### src/rtl/pipeline_hazard_ctrl_pkg.sv
// Shared state encodings, defaults and control bundle for the hazard sequencer.
package pipeline_hazard_ctrl_pkg;

    localparam logic [1:0] PHC_RUN      = 2'd0;
    localparam logic [1:0] PHC_LU_HOLD  = 2'd1;
    localparam logic [1:0] PHC_DIV_WAIT = 2'd2;

    localparam int MC_TIMEOUT_DEF = 64;

    typedef struct packed {
        logic stall_if;
        logic stall_id;
        logic stall_exe;
        logic stall_mem;
        logic flush_id;
        logic flush_exe;
        logic flush_mem;
    } hzd_ctrl_t;

    localparam hzd_ctrl_t CTRL_NONE   = hzd_ctrl_t'(7'b000_0000);
    localparam hzd_ctrl_t CTRL_EXE_LU = hzd_ctrl_t'(7'b111_0001);
    localparam hzd_ctrl_t CTRL_BRANCH = hzd_ctrl_t'(7'b000_0110);
    localparam hzd_ctrl_t CTRL_ID_LU  = hzd_ctrl_t'(7'b110_0010);

endpackage

### src/rtl/stall_perf_counter.sv
// Free-running 32-bit wrapping event counter with enable.
module stall_perf_counter (
    input  logic        clk,
    input  logic        nrst,
    input  logic        en,
    output logic [31:0] count
);

    always_ff @(posedge clk or negedge nrst) begin
        if (!nrst)
            count <= '0;
        else if (en)
            count <= count + 32'd1;
    end

endmodule

### src/rtl/pipeline_hazard_ctrl.sv
// Stall/flush sequencer: load-use hold, branch squash, bounded mul/div wait.
// Optional perf counters under STALL_PERF_CNT_EN.
module pipeline_hazard_ctrl
    import pipeline_hazard_ctrl_pkg::*;
#(
    parameter int MC_TIMEOUT = MC_TIMEOUT_DEF,
    parameter int MC_CNT_W   = 16
) (
    input  logic clk,
    input  logic nrst,
    input  logic hzd_exe_to_id_A,
    input  logic hzd_mem_to_id_A,
    input  logic hzd_mem_to_exe_A,
    input  logic hzd_mem_to_exe_B,
    input  logic exe_br_taken,
    input  logic exe_mc_start,
    input  logic exe_mc_done,
    output logic stall_if,
    output logic stall_id,
    output logic stall_exe,
    output logic stall_mem,
    output logic flush_id,
    output logic flush_exe,
    output logic flush_mem,
    output logic mc_timeout_err
`ifdef STALL_PERF_CNT_EN
    ,
    output logic [31:0] perf_stall_cycles,
    output logic [31:0] perf_flush_events
`endif
);

    localparam logic [MC_CNT_W-1:0] CNT_LAST = MC_CNT_W'(MC_TIMEOUT - 1);
    localparam logic [MC_CNT_W-1:0] CNT_ONE  = MC_CNT_W'(1);

    logic [1:0]          state_q, state_d;
    logic [MC_CNT_W-1:0] cnt_q, cnt_d;
    logic                err_d;
    logic                id_hzd, exe_hzd, hzd_live;
    hzd_ctrl_t           ctrl;

    assign id_hzd   = hzd_exe_to_id_A | hzd_mem_to_id_A;
    assign exe_hzd  = hzd_mem_to_exe_A | hzd_mem_to_exe_B;
    // The load has already advanced during LU_HOLD; forwarding covers it.
    assign hzd_live = (state_q == PHC_RUN);

    always_comb begin
        ctrl    = CTRL_NONE;
        state_d = state_q;
        cnt_d   = cnt_q;
        err_d   = mc_timeout_err;
        case (state_q)
            PHC_DIV_WAIT: begin
                if (exe_mc_done) begin
                    state_d = PHC_RUN;
                    cnt_d   = '0;
                end else if (cnt_q == CNT_LAST) begin
                    state_d = PHC_RUN;
                    cnt_d   = '0;
                    err_d   = 1'b1;
                end else begin
                    ctrl  = CTRL_EXE_LU;
                    cnt_d = cnt_q + CNT_ONE;
                end
            end
            default: begin
                state_d = PHC_RUN;
                if (exe_mc_start && !exe_mc_done) begin
                    ctrl    = CTRL_EXE_LU;
                    state_d = PHC_DIV_WAIT;
                    cnt_d   = CNT_ONE;
                end else if (exe_mc_start) begin
                    state_d = PHC_RUN;
                end else if (exe_hzd && hzd_live) begin
                    ctrl    = CTRL_EXE_LU;
                    state_d = PHC_LU_HOLD;
                end else if (exe_br_taken) begin
                    ctrl    = CTRL_BRANCH;
                end else if (id_hzd && hzd_live) begin
                    ctrl    = CTRL_ID_LU;
                    state_d = PHC_LU_HOLD;
                end
            end
        endcase
    end

    always_ff @(posedge clk or negedge nrst) begin
        if (!nrst) begin
            state_q        <= PHC_RUN;
            cnt_q          <= '0;
            mc_timeout_err <= 1'b0;
        end else begin
            state_q        <= state_d;
            cnt_q          <= cnt_d;
            mc_timeout_err <= err_d;
        end
    end

    assign stall_if  = nrst & ctrl.stall_if;
    assign stall_id  = nrst & ctrl.stall_id;
    assign stall_exe = nrst & ctrl.stall_exe;
    assign stall_mem = nrst & ctrl.stall_mem;
    assign flush_id  = nrst & ctrl.flush_id;
    assign flush_exe = nrst & ctrl.flush_exe;
    assign flush_mem = nrst & ctrl.flush_mem;

`ifdef STALL_PERF_CNT_EN
    stall_perf_counter u_stall_cnt (
        .clk   (clk),
        .nrst  (nrst),
        .en    (stall_if),
        .count (perf_stall_cycles)
    );

    stall_perf_counter u_flush_cnt (
        .clk   (clk),
        .nrst  (nrst),
        .en    (flush_id),
        .count (perf_flush_events)
    );
`endif

endmodule

### config.mk
export PLATFORM = ihp-sg13g2
export DESIGN_NAME = pipeline_hazard_ctrl
export DESIGN_NICKNAME = d
export VERILOG_FILES = /design/src/rtl/pipeline_hazard_ctrl_pkg.sv /design/src/rtl/stall_perf_counter.sv /design/src/rtl/pipeline_hazard_ctrl.sv
export SDC_FILE = /design/constraint.sdc
export NUM_CORES = 1
export LEC_CHECK = 0
export ABC_AREA = 1
export BUFFER_PORTS_ARGS = -buffer_cell sg13g2_buf_2
export CAP_MARGIN = 20
export CELL_PAD_IN_SITES_DETAIL_PLACEMENT = 0
export CELL_PAD_IN_SITES_GLOBAL_PLACEMENT = 1
export CORE_MARGIN = 24
export CORE_UTILIZATION = 39
export DETAILED_ROUTE_END_ITERATION = 8
export HOLD_SLACK_MARGIN = 0.08
export PLACE_DENSITY = 0.75
export RECOVER_POWER = 25
export SLEW_MARGIN = 20
export SYNTH_ARGS = -nofsm -noshare
export SYNTH_HDL_FRONTEND = slang
export SYNTH_SLANG_ARGS = --single-unit
export TNS_END_PERCENT = 1
### constraint.sdc
create_clock -name clk -period 1.2 [get_ports clk]
set_input_delay 0.3 -clock clk [delete_from_list [all_inputs] [get_ports clk]]
set_output_delay 0.3 -clock clk [all_outputs]
set_load 0.05 [all_outputs]
======== Word-level counts from Yosys, hierarchy flattened ========
Cells that the tools add are included.
cells by class
  add/subtract/negate cells ............... 1
  equality and inequality tests ........... 3
  mux-type cells .......................... 20
  bitwise gates (word level) .............. 10
  reductions and logical operators ........ 7
operators by type and width
  kind                                                   count
  two-way mux 16 bit                                     4
  two-way mux 7 bit                                      8
  adder 16 x 1 -> 16 bit (second input constant)         1
  equality test 16 x 6 -> 1 bit (second input constant)  1
  two-way mux 2 bit                                      4
  AND 1 bit                                              7
  two-way mux 1 bit                                      4
  logical AND 1 bit                                      3
  != test 3 bit (second input constant)                  1
  AND reduction 3 bit                                    1
  equality test 2 bit (second input constant)            1
  zero test 2 bit                                        1
  bitwise OR 1 bit                                       2
  nonzero test 2 bit                                     1
  zero test 1 bit                                        1
  NOT 1 bit                                              1
storage, ports and cells
  register bits after elaboration ......... 19
  input port bits ......................... 9
  output and inout port bits .............. 8
  logic and storage cells ................. 44

======== Depth between registers and ports, before layout ========
Gate-level depths: netlist (run 1).
  depth after elaboration ................. 9
  mapped depth ............................ 10
  mapped depth without buffers ............ 10

======== Worst setup path after synthesis (run 1) ========
Ideal clock, no wire load.
  kind .................................... register to output
  from .................................... reg state_q[1]
  to ...................................... out stall_if
  arrival time ............................ 1.248 ns
  required time ........................... 0.900 ns
  setup slack ............................. -0.348 ns
  cell stages (with the launch flop) ...... 9
  buffers on the path ..................... 1
  cell sequence ........................... dfrbpq_1 -> nor2b_1 -> inv_1 -> nor2_2 -> nand2_1 -> nand2_1 -> inv_1 -> a21oi_1 -> buf_1
between the ends
  cells in the longest elaborated chain, start to end .. 9
ends and longest elaborated chain
  what                    line                        text
  start, declared         pipeline_hazard_ctrl.sv:36  logic [1:0] state_q, state_d;
  start signal, assigned  pipeline_hazard_ctrl.sv:93  state_q <= state_d;
  zero test 2 bit         pipeline_hazard_ctrl.sv:45  assign hzd_live = (state_q == PHC_RUN);
  logical AND 1 bit       pipeline_hazard_ctrl.sv:79  end else if (id_hzd && hzd_live) begin
  two-way mux 7 bit       pipeline_hazard_ctrl.sv:79
  two-way mux 7 bit       pipeline_hazard_ctrl.sv:77  end else if (exe_br_taken) begin
  two-way mux 7 bit       pipeline_hazard_ctrl.sv:74  end else if (exe_hzd && hzd_live) begin
  two-way mux 7 bit       pipeline_hazard_ctrl.sv:72  end else if (exe_mc_start) begin
  two-way mux 7 bit       pipeline_hazard_ctrl.sv:68  if (exe_mc_start && !exe_mc_done) begin
  two-way mux 7 bit (*)   pipeline_hazard_ctrl.sv:52  case (state_q)
  AND 1 bit (*)           pipeline_hazard_ctrl.sv:99  assign stall_if = nrst & ctrl.stall_if;
  end, declared           pipeline_hazard_ctrl.sv:18  output logic stall_if,
Every way passes the cells marked *; elsewhere a longest branch is shown, timed or not.

======== Worst setup path in the final report (run 1) ========
  from .................................... reg cnt_q[2]
  to ...................................... out stall_if
between the ends
  cells in the longest elaborated chain, start to end .. 5
ends and longest elaborated chain
  what                           line                        text
  start, declared                pipeline_hazard_ctrl.sv:37  logic [MC_CNT_W-1:0] cnt_q, cnt_d;
  start signal, assigned         pipeline_hazard_ctrl.sv:94  cnt_q <= cnt_d;
  equality test 16 x 6 -> 1 bit  pipeline_hazard_ctrl.sv:57  end else if (cnt_q == CNT_LAST) begin
  two-way mux 7 bit              pipeline_hazard_ctrl.sv:57
  two-way mux 7 bit              pipeline_hazard_ctrl.sv:54  if (exe_mc_done) begin
  two-way mux 7 bit              pipeline_hazard_ctrl.sv:52
  AND 1 bit                      pipeline_hazard_ctrl.sv:99
No other way between the ends.

==> metrics.yaml, run 1 <==
clock_network:
  clkLatencyLatePin_ns: 0.20
  htreeDepth: 2
  clk_path_buf_depth: 2
  numCtsBuffers: 5
  clk_pin_slew_ns: 0.06
  cts_tree: "built"
  cts_hold_buf: 0
  root_buffer: "buf_2"
  numClockSinks: 19
setup_path:
  cpMostUsedCell: "nand2_2"
  path_delay_family: "simple AND/OR/NAND/NOR gates"
  crit_type: "reg2out"
  cpMaxStageDelayCell: "dfrbpq_2"
  cp_data_arrival_time_ns: 1.13
  critPathRequiredTime_ns: 0.90
  slowest_delay_ns: 0.20
  r2r_setup_slack_ns: -0.12
  crit_fanout: 2
  end_kind: "output port"
  path_cells: "nand2_2, nor2_2, nand2_2, inv_2, nand4_1, nand2_2, nand2_2, inv_2, a21oi_2, buf_8"
  cp-start-kind: "flop"
  r2r_cells: 10
  path_buf_inv: 3
  reg2reg_from: "cnt_q[2]"
  worst_r2r_endpoint: "cnt_q[14]"
placement:
  pre_cts_ws_ns: -0.0471
  gp_congestion: 0.490
  hpwl_um: 2880
  port_buffers: 15
  post_dp_cell_area_mm2: 0.00228
drt:
  post_drt_wl_per_cell_um: 19.0
  ant_nets: 0
  num_vias: 1018
  wl_um: 3640
  first_pass_iters: 4
  drtIter0Drc: 46
  via_per_inst: 5.33
  drcViolationCount: 0
yosys:
  syn-cell-area_mm2: 0.00186
  ys_ff_latch: 19
  synth_nets: 140
  ys_seq_area_share_pct: 50.1
  syn_inst: 131
  ys_types: 22
  post_synth.cell_area_avg_um2: 14.2
  yosys_most_used_dff: "dfrbpq_1"
  yosysWarnings: 1
timing:
  max_slew_margin_pct: 90.4
  rsz0062_at_grt: "true"
  slew_viol_final: 0
  layout_setup_ws_ns: -0.230
  max_clock_freq_ghz: 0.699
  tightest_slew_ns: 0.241
  hold_violations: 0
  finClkSkew_ns: 0.0140
  fin_crit_ns: 1.43
  fin_crit_sh_pct: 119
  drv_fanout: 0
  setup_violations: 8
min_path:
  hold_depth: 1
  min_path_type: "reg2reg"
  whs_endpoint: "mc_timeout_err"
  hp-start: "mc_timeout_err"
outcome:
  failed_checks: "negative setup slack"
  status: "finished with violations"
finish:
  fillers: 274
  stdcell_area_mm2: 0.00244
  diodes: 0
  drive_above_1_share_pct: 26.2
  area_growth_pct: 31.4
  fin_nets: 199
pwr:
  power_density_mw_per_mm2: 596
  leakage_nw: 131
  ir_drop_v: 0.00652
floorplan:
  row_count: 17
  die_w_um: 117
  start_util_pct: 42.1
  n_tap_cell: 0
  io_pins: 17
  fp.dieH_um: 117
  dieArea_mm2: 0.0137
  core-area_mm2: 0.00441
global_routing:
  grt_overflow: 0
  grt_max_degree: 9
  track_usage_pct: 4.09
  grt_pass1_wl_um: 6300
  antenna_found_initial: 0
  first_global_vias: 1094
job:
  maxCapViolCount: 0
==> power breakdown <==
part	internal [mW]	switching, mW
clock network	0.104	0.144
registers	0.917	0.0166
logic	0.114	0.159
==> repair_timing <==
item                                   in CTS  in global routing
endpoints found under the hold margin       0                  0
setup buffers                               0                  3
pin swaps                                   0                  2
gates resized for setup                     4                 14
setup endpoints to repair                   6                 13
==> registers in the layout, indices dropped and copies added, names as in the netlist <==
register	count
state_q	2
cnt_q	16
mc_timeout_err	1
==> placed cells by master, fill, tap and decap left out, drive strengths merged <==
cell type,synthesis,final
nand2,14,14
o21ai,8,8
dfrbpq,19,19
tielo,1,1
nor2,22,22
nand3,7,7
and2,2,2
nand4,3,3
a221oi,1,1
inv,23,24
buf,3,62
a21oi,9,9
nor3,7,7
a22oi,2,2
nor2b,3,3
nor4,2,2
nand2b,5,5
==> layout make-up <==
class                   instances  area (µm²)  share of cell area, %
clock inverters                 1        5.44                  0.223
clock buffers                   7        59.9                   2.45
flip-flops and latches         19         942                   38.6
tie cells                       1        7.26                  0.297
multi-input cells              85         800                   32.8
repair buffers                 55         495                   20.3
inverters                      23         132                   5.42
==> worst register-to-register path, delay by kind of cell (launching register included) <==
family / cells / stage delay (ns)
AND/OR/NAND/NOR: 9 / 0.92
buffers and inverters: 1 / 0.07
flip-flops: 1 / 0.20
==> layer usage <==
metal | GRT usage (%) | part of all wire, % | up-vias | wire [µm]
Metal1 | - | - | 551 | -
Metal2 | 10.5 | 55 | 454 | 2010
Metal3 | 6.37 | 43 | 13 | 1550
Metal4 | 0 | 2.2 | 0 | 81
Metal5 | 0 | 0 | - | 0
==> synth_stat cells (3+ instances only) <==
cell	number	share of area, %
dfrbpq_1	19	50
nand3_1	7	3.4
inv_1	22	6.4
nor2_1	18	7.0
nand2b_1	5	2.4
a21oi_1	9	4.4
nand4_1	3	1.8
o21ai_1	8	3.9
nor2_2	4	2.3
nor3_1	5	2.4
nand2_2	4	2.3
nand2_1	10	3.9
buf_1	3	1.2
==> worst max path at each step <==
stage / startpoint / end / slack [ns] / cells past startpoint
floorplan: cnt_q[4] / stall_if / -0.1 / 10
global placement: cnt_q[3] / stall_id / -0.02 / 10
detailed placement: cnt_q[5] / stall_if / -0.05 / 10
CTS: cnt_q[5] / stall_if / -0.26 / 10
global route: cnt_q[2] / stall_if / -0.34 / 10
finish: cnt_q[2] / stall_if / -0.23 / 10
==> cells by family (layout without fill, tap and decap cells) <==
logic type	after synthesis	in the layout	share of synthesized area, %
AND/OR/NAND/NOR	65	65	31.3
buffers and inverters	26	86	8.01
AO/OA/AOI/OAI	20	20	10.3
flip-flops	19	19	50.1
other	1	1	0.391
==> per-stage QoR <==
| stage | hold slack (ns) | instances | TNS, ns | utilization [%] | power, mW |
|---|---|---|---|---|---|
| after floorplan | 0.274 | 131 | -0.193 | - | 1.10 |
| after global placement | 0.274 | 180 | -0.0658 | 51.8 | 1.19 |
| after detailed placement | 0.276 | 180 | -0.240 | 51.8 | 1.19 |
| after CTS | 0.295 | 188 | -1.12 | 53.8 | 1.44 |
| after global routing | 0.296 | 191 | -2.50 | 55.4 | 1.53 |
| final | 0.293 | 191 | -1.18 | 55.4 | 1.45 |
Power figures use the tool's default switching activity.
==> run 2: changes to the inputs <==
CELL_PAD_IN_SITES_DETAIL_PLACEMENT = default   (was 0)
CELL_PAD_IN_SITES_GLOBAL_PLACEMENT = default   (was 1)
CORE_AREA = 24 24 87 90   (was default)
CORE_MARGIN = default   (was 24)
CORE_UTILIZATION = default   (was 39)
DIE_AREA = 0 0 111 114   (was default)
PLACE_DENSITY = 0.72   (was 0.75)
==> run 2 against run 1 <==
Against the previous run: the run still ends with negative setup slack unresolved; cell area down 2.6%; maximum frequency up 1.8%; via count down 2.6%; cell count down 2.6%; setup slack better by 0.025 ns; sequential share of layout area up 0.80 points; count of clock-buffer cells in the layout unchanged; non-clock buffer count down 5; flip-flop and latch count unchanged; routed wire length up 3.6%.
==> metrics.yaml, run 2 (synthesis results as in run 1) <==
outcome:
  status: "finished with violations"
  failed_checks: "negative setup slack"
drt:
  drtIter0Drc: 92  # +100%
  wirelength_metal2_um: 2410  # +20%
  num_vias: 992  # -2.6%
  first_pass_iters: 6  # +2
  ant_nets: 0  # unchanged
  drcViolationCount: 0  # unchanged
  post_drt_wl_per_cell_um: 20.3  # +6.4%
  wl_um: 3770  # +3.6%
  via_per_inst: 5.33  # about the same
  wl_metal4_um: 63  # -22%
  wl_metal3_um: 1290  # -16%
pwr:
  ir_drop_v: 0.00471  # -28%
  leakage_nw: 101  # -22%
  power_density_mw_per_mm2: 600  # +0.77%
timing:
  slew_viol_final: 0  # unchanged
  rsz0062_at_grt: "true"
  drv_fanout: 0  # unchanged
  setup_violations: 7  # -1
  layout_setup_ws_ns: -0.205  # +0.0248 ns
  max_slew_margin_pct: 91.2  # +0.84 points
  finClkSkew_ns: 0.0119  # -0.00213 ns
  hold_violations: 0  # unchanged
  finalSetupTns_ns: -0.925  # +0.253 ns
  fin_crit_sh_pct: 117  # -2.1 points
  fin_crit_ns: 1.40  # -0.0248 ns
  tightest_slew_ns: 0.220  # -0.0210 ns
  max_clock_freq_ghz: 0.712  # +1.8%
global_routing:
  track_usage_pct: 4.61  # +0.52 points
  grt_pass1_wl_um: 6260  # -0.57%
  gr-usage-metal3_pct: 6.14  # -0.23 points
  antenna_found_initial: 0  # unchanged
  first_global_vias: 1006  # -8.0%
  grt_overflow: 0  # unchanged
  use_metal2_pct: 13.3  # +2.8 points
  grt.busiest_layer: "Metal2"
  grt_max_degree: 9  # unchanged
  metal4_usage_pct: 0  # unchanged
finish:
  top_regs: "cnt_q: 16 flops, state_q: 2 flops, mc_timeout_err: 1 flops"
  stdcell_area_mm2: 0.00238  # -2.6%
  drive_above_1_share_pct: 24.2  # -2.0 points
  final_cell_mix: "buf_1 (36), inv_1 (21), nor2_1 (18)"
  mostFrequentLayoutCell: "buf_1"
  seq_area_um2: 936  # -0.58%
  multi_input_area_um2: 815  # +1.8%
  fillers: 202  # -26%
  largest_reg_flops: 16  # unchanged
  top_register: "cnt_q"
  fin_nets: 194  # -2.5%
  area_growth_pct: 28.0
  diodes: 0  # unchanged
setup_path:
  cp-start-kind: "flop"
  cp_data_arrival_time_ns: 1.10  # -0.03 ns
  end_kind: "output port"
  crit_type: "reg2out"
  critPathRequiredTime_ns: 0.90  # about the same
  crit_fanout: 2  # unchanged
floorplan:
  n_tap_cell: 0  # unchanged
  dieArea_mm2: 0.0127  # -7.6%
  die_w_um: 111  # -5.1%
  io_pins: 17  # unchanged
  row_count: 16  # -1
  fp.dieH_um: 114  # -2.6%
  start_util_pct: 48.9  # +6.7 points
  core-area_mm2: 0.00380  # -14%
clock_network:
  cts_tree: "built"
  numCtsBuffers: 5  # unchanged
  clkLatencyLatePin_ns: 0.20  # about the same
  clk_path_buf_depth: 2  # unchanged
  htreeDepth: 2  # unchanged
  numClockSinks: 19  # unchanged
  cts_hold_buf: 0  # unchanged
  root_buffer: "buf_2"
  clk_pin_slew_ns: 0.06  # about the same
placement:
  hpwl_um: 3090  # +7.1%
  post_dp_cell_area_mm2: 0.00224  # -1.8%
  gp_congestion: 0.469  # -4.3%
  port_buffers: 15  # unchanged
job:
  maxCapViolCount: 0  # unchanged
min_path:
  min_path_type: "reg2reg"
==> run 2: cell count changes in the layout (fill, tap and decap cells not counted), sizes merged <==
cell and delta:
buf -5
==> run 2: layout make-up <==
cell class	instances	share of cell area (%)
multi-input combinational	85	34.2
inverter	23	5.49
sequential	19	39.4
timing repair buffer	50	17.8
clock buffer	7	2.52
clock inverter	1	0.229
tie	1	0.305
==> run 2: what timing repair did <==
action                     in CTS  in global routing
setup buffers                   1                  1
setup endpoints to repair       8                 13
gates resized for setup         8                  2
pin swaps                       1                  0
==> run 2: critical path: stages, from the launching register on <==
cell and delay, ns:
dfrbpq_2 0.20, nor4_2 0.16, nand4_1 0.19, nand2_2 0.06
nand2_2 0.05, inv_2 0.05, a21oi_2 0.07, buf_4 0.12
==> run 2: per-stage QoR <==
step           setup slack (ns)  std cells  total power [mW]  hold slack, ns  util, %
2_1_floorplan           -0.0972        131              1.10           0.274        -
3_3_place_gp            0.00145        176              1.18           0.273     59.0
3_5_place_dp            -0.0670        176              1.19           0.277     59.0
4_1_cts                  -0.203        185              1.43           0.293     62.2
5_1_grt                  -0.333        186              1.50           0.308     62.5
6_report                 -0.205        186              1.43           0.290     62.5
==> run 2: where the power goes <==
| group | internal, mW | switching, mW | total, mW |
|---|---|---|---|
| Sequential | 0.912 | 0.0187 | 0.930 |
| Combinational | 0.0940 | 0.156 | 0.250 |
| Clock | 0.104 | 0.144 | 0.248 |
==> run 2: worst paths after layout <==
path | start | to | slack [ns] | depth (start not counted)
min reg2reg | mc_timeout_err | mc_timeout_err | 0.29 | 1
min in group asynchronous | nrst | cnt_q[7] | 0.53 | 2
max | cnt_q[12] | stall_id | -0.20 | 7
min | mc_timeout_err | mc_timeout_err | 0.29 | 1
max reg2reg | cnt_q[2] | cnt_q[14] | -0.05 | 9
max in group asynchronous | nrst | cnt_q[4] | 0.37 | 3
==> run 2: layer usage <==
metal   vias up  part of all wire (%)
Metal1      547                     -
Metal3       16                    34
Metal2      429                    64
Metal4        0                   1.7
Metal5        -                     0
==> run 3: changes to the inputs <==
ABC_AREA = 0   (was 1)
CORE_AREA = default   (was 24 24 87 90)
CORE_MARGIN = 24   (was default)
CORE_UTILIZATION = 51   (was default)
DIE_AREA = default   (was 0 0 111 114)
PLACE_DENSITY = 0.75   (was 0.72)
==> run 3 against run 2 <==
Against the previous run: the flow still finishes with violations (negative setup slack); cell area is 8.1% higher; clock power is 3% higher; critical path type unchanged; routed wire length is 13% higher; global-route usage is 0.49 points higher; worst hold slack better by 0.017 ns; largest cell class is now multi-input gates.
==> metrics.yaml, run 3 <==
finish:
  layout.cells.non_filler: 193  # +3.8%
  largest_reg_flops: 16  # unchanged
  seq_area_um2: 936  # unchanged
  final_core_util_pct: 67.1  # +4.5 points
  fin_nets: 201  # +3.6%
  mostFrequentLayoutCell: "buf_1"
  drive_above_1_share_pct: 19.2  # -5.0 points
  diodes: 0  # unchanged
  fillers: 191  # -5.4%
  top_register: "cnt_q"
  area_growth_pct: 24.2
  top_regs: "cnt_q: 16 flops, state_q: 2 flops, mc_timeout_err: 1 flops"
  stdcell_area_mm2: 0.00257  # +8.1%
  multi_input_area_mm2: 0.00101  # +24%
  final_cell_mix: "buf_1 (32), buf_2 (18), inv_1 (17)"
timing:
  layout_setup_ws_ns: -0.216  # -0.0116 ns
  drv_fanout: 0  # unchanged
  hold_violations: 0  # unchanged
  setup_violations: 6  # -1
  slew_viol_final: 0  # unchanged
  fin_crit_sh_pct: 118  # +0.97 points
  rsz0062_at_grt: "true"
  max_clock_freq_ghz: 0.706  # -0.82%
  finClkSkew_ns: 0.0166  # +0.00475 ns
  holdWs_ns: 0.307  # +0.0170 ns
  fin_crit_ns: 1.42  # +0.0116 ns
  max_slew_margin_pct: 90.4  # -0.87 points
  tightest_slew_ns: 0.242  # +0.0218 ns
min_path:
  min_path_type: "reg2reg"
  hold_depth: 1  # unchanged
  whs_endpoint: "mc_timeout_err"
  hp-start: "mc_timeout_err"
drt:
  wl_um: 4250  # +13%
  drcViolationCount: 0  # unchanged
  num_vias: 1169  # +18%
  drtIter0Drc: 96  # +4.3%
  first_pass_iters: 4  # -2
  post_drt_wl_per_cell_um: 22.0  # +8.5%
  via_per_inst: 6.06  # +14%
  ant_nets: 0  # unchanged
yosys:
  yosys_most_used_dff: "dfrbpq_1"
  post_synth.cell_area_avg_um2: 14.6  # +2.8%
  ys_types: 26  # +18%
  ys_ff_latch: 19  # unchanged
  synth_nets: 151  # +7.9%
  ys_seq_area_share_pct: 45.0  # -5.1 points
  synth_most_common_cell: "dfrbpq_1"
  yosys.area.top_type: "dfrbpq_1"
  yosysWarnings: 1  # unchanged
  syn_inst: 142  # +8.4%
  yosysTopAreaCellShare_pct: 45.0  # -5.1 points
  synth_common_cells: "dfrbpq_1 (19), inv_1 (16), o21ai_1 (14), nand3_1 (12), nand2_1 (11)"
  yosys-top-cells-area: "dfrbpq_1 (45%), o21ai_1 (6.1%), nand3_1 (5.3%), nand4_1 (4.7%), a21oi_1 (4.4%)"
  syn-cell-area_mm2: 0.00207  # +11%
setup_path:
  cp-start-kind: "flop"
  r2r_cells: 6  # -3
  crit_type: "reg2out"
  cp_data_arrival_time_ns: 1.12  # +0.02 ns
  worst_r2r_endpoint: "cnt_q[7]"
  crit_fanout: 3  # +1
  end_kind: "output port"
  r2r_setup_slack_ns: 0.05  # +0.10 ns
  critPathRequiredTime_ns: 0.90  # about the same
  reg2reg_from: "cnt_q[0]"
clock_network:
  numClockSinks: 19  # unchanged
  cts_tree: "built"
  clkLatencyLatePin_ns: 0.20  # about the same
  htreeDepth: 2  # unchanged
  numCtsBuffers: 5  # unchanged
  clk_path_buf_depth: 2  # unchanged
  cts_hold_buf: 0  # unchanged
  root_buffer: "buf_2"
  clk_pin_slew_ns: 0.08  # +0.02 ns
job:
  maxCapViolCount: 0  # unchanged
placement:
  port_buffers: 15  # unchanged
  post_dp_cell_area_mm2: 0.00245  # +9.2%
  hpwl_um: 3330  # +8.1%
  gp_congestion: 0.517  # +10%
  place_inst: 184  # +4.5%
floorplan:
  die_w_um: 112  # +0.64%
  n_tap_cell: 0  # unchanged
  fp.dieH_um: 112  # -2.0%
  row_count: 16  # unchanged
  io_pins: 17  # unchanged
  core-area_mm2: 0.00383  # +0.76%
  dieArea_mm2: 0.0125  # -1.4%
  start_util_pct: 54.0  # +5.2 points
outcome:
  status: "finished with violations"
  failed_checks: "negative setup slack"
global_routing:
  grt_pass1_wl_um: 6980  # +11%
  antenna_found_initial: 0  # unchanged
  first_global_vias: 1143  # +14%
  track_usage_pct: 5.10  # +0.49 points
  grt_overflow: 0  # unchanged
  grt_max_degree: 9  # unchanged
pwr:
  p_total_mw: 1.38  # -3.6%
  leakage_nw: 91.8  # -9.5%
  ir_drop_v: 0.00588  # +25%
  power_density_mw_per_mm2: 536  # -11%
-- run 3: cell types whose count changed after synthesis, moves of 5 or more --
cell and delta:
nor2_1 -12, nand4_1 +6, o21ai_1 +6, inv_1 -6, nand3_1 +5
-- run 3: worst max path at each step --
stage                                start         to  slack [ns]  cells after the start
after CTS                        cnt_q[12]   stall_if       -0.23                      6
after floorplan                   cnt_q[0]  stall_exe       -0.20                      6
after detailed placement  hzd_mem_to_exe_A   flush_id       -0.02                      5
after global routing              cnt_q[6]  stall_exe       -0.36                      6
final                             cnt_q[6]  stall_exe       -0.22                      6
after global placement           cnt_q[12]   stall_if       -0.03                      6
-- run 3: critical path, stage by stage (launching register included) --
cell	delay [ns]
dfrbpq_1	0.20
nor4_2	0.13
nand4_1	0.15
o21ai_1	0.12
buf_2	0.12
a21oi_2	0.07
buf_4	0.12
-- run 3: power by group --
group	total, mW	switching (mW)	internal [mW]
registers	0.906	0.0118	0.894
clock network	0.256	0.151	0.104
logic	0.215	0.129	0.0868
total	1.38	0.292	1.09
-- run 3: metal layers --
| layer | track usage (%) | vias to the layer above | routed length (µm) |
|---|---|---|---|
| Metal5 | 0 | - | 0 |
| Metal4 | 0.230 | 0 | 306 |
| Metal3 | 7.57 | 56 | 1760 |
| Metal2 | 13.3 | 500 | 2180 |
| Metal1 | - | 613 | - |
-- run 3: what timing repair did --
action                                  4_1_cts  5_1_grt
pin swaps                                     3        4
endpoints found under the setup margin        6       11
setup buffers                                 1        0
resized for setup                             8        1
-- run 3: stage by stage --
stage | TNS, ns | setup WS [ns]
after floorplan | -0.556 | -0.201
after global placement | -0.106 | -0.0273
after detailed placement | -0.108 | -0.0234
after CTS | -1.11 | -0.233
after global routing | -1.83 | -0.363
final | -1.02 | -0.216
-- run 3: cell type report --
type                            count  share of cell area (%)
Sequential cell                    19                    36.4
Tie cell                            1                   0.282
Multi-Input combinational cell     98                    39.4
Clock inverter                      1                   0.212
Inverter                           16                    3.39
Clock buffer                        7                    2.33
Timing Repair Buffer               51                    17.9
-- run 3: cells by family (layout without fill, tap and decap cells) --
| group | Yosys count | count (layout) | synth area share, % |
|---|---|---|---|
| xor+xnor | 3 | 3 | 2.10 |
| simple gates | 62 | 62 | 29.5 |
| compound gates | 32 | 32 | 14.9 |
| mux | 1 | 1 | 0.877 |
| buf+inv | 24 | 75 | 7.28 |
| flops | 19 | 19 | 45.0 |
| other cells | 1 | 1 | 0.351 |
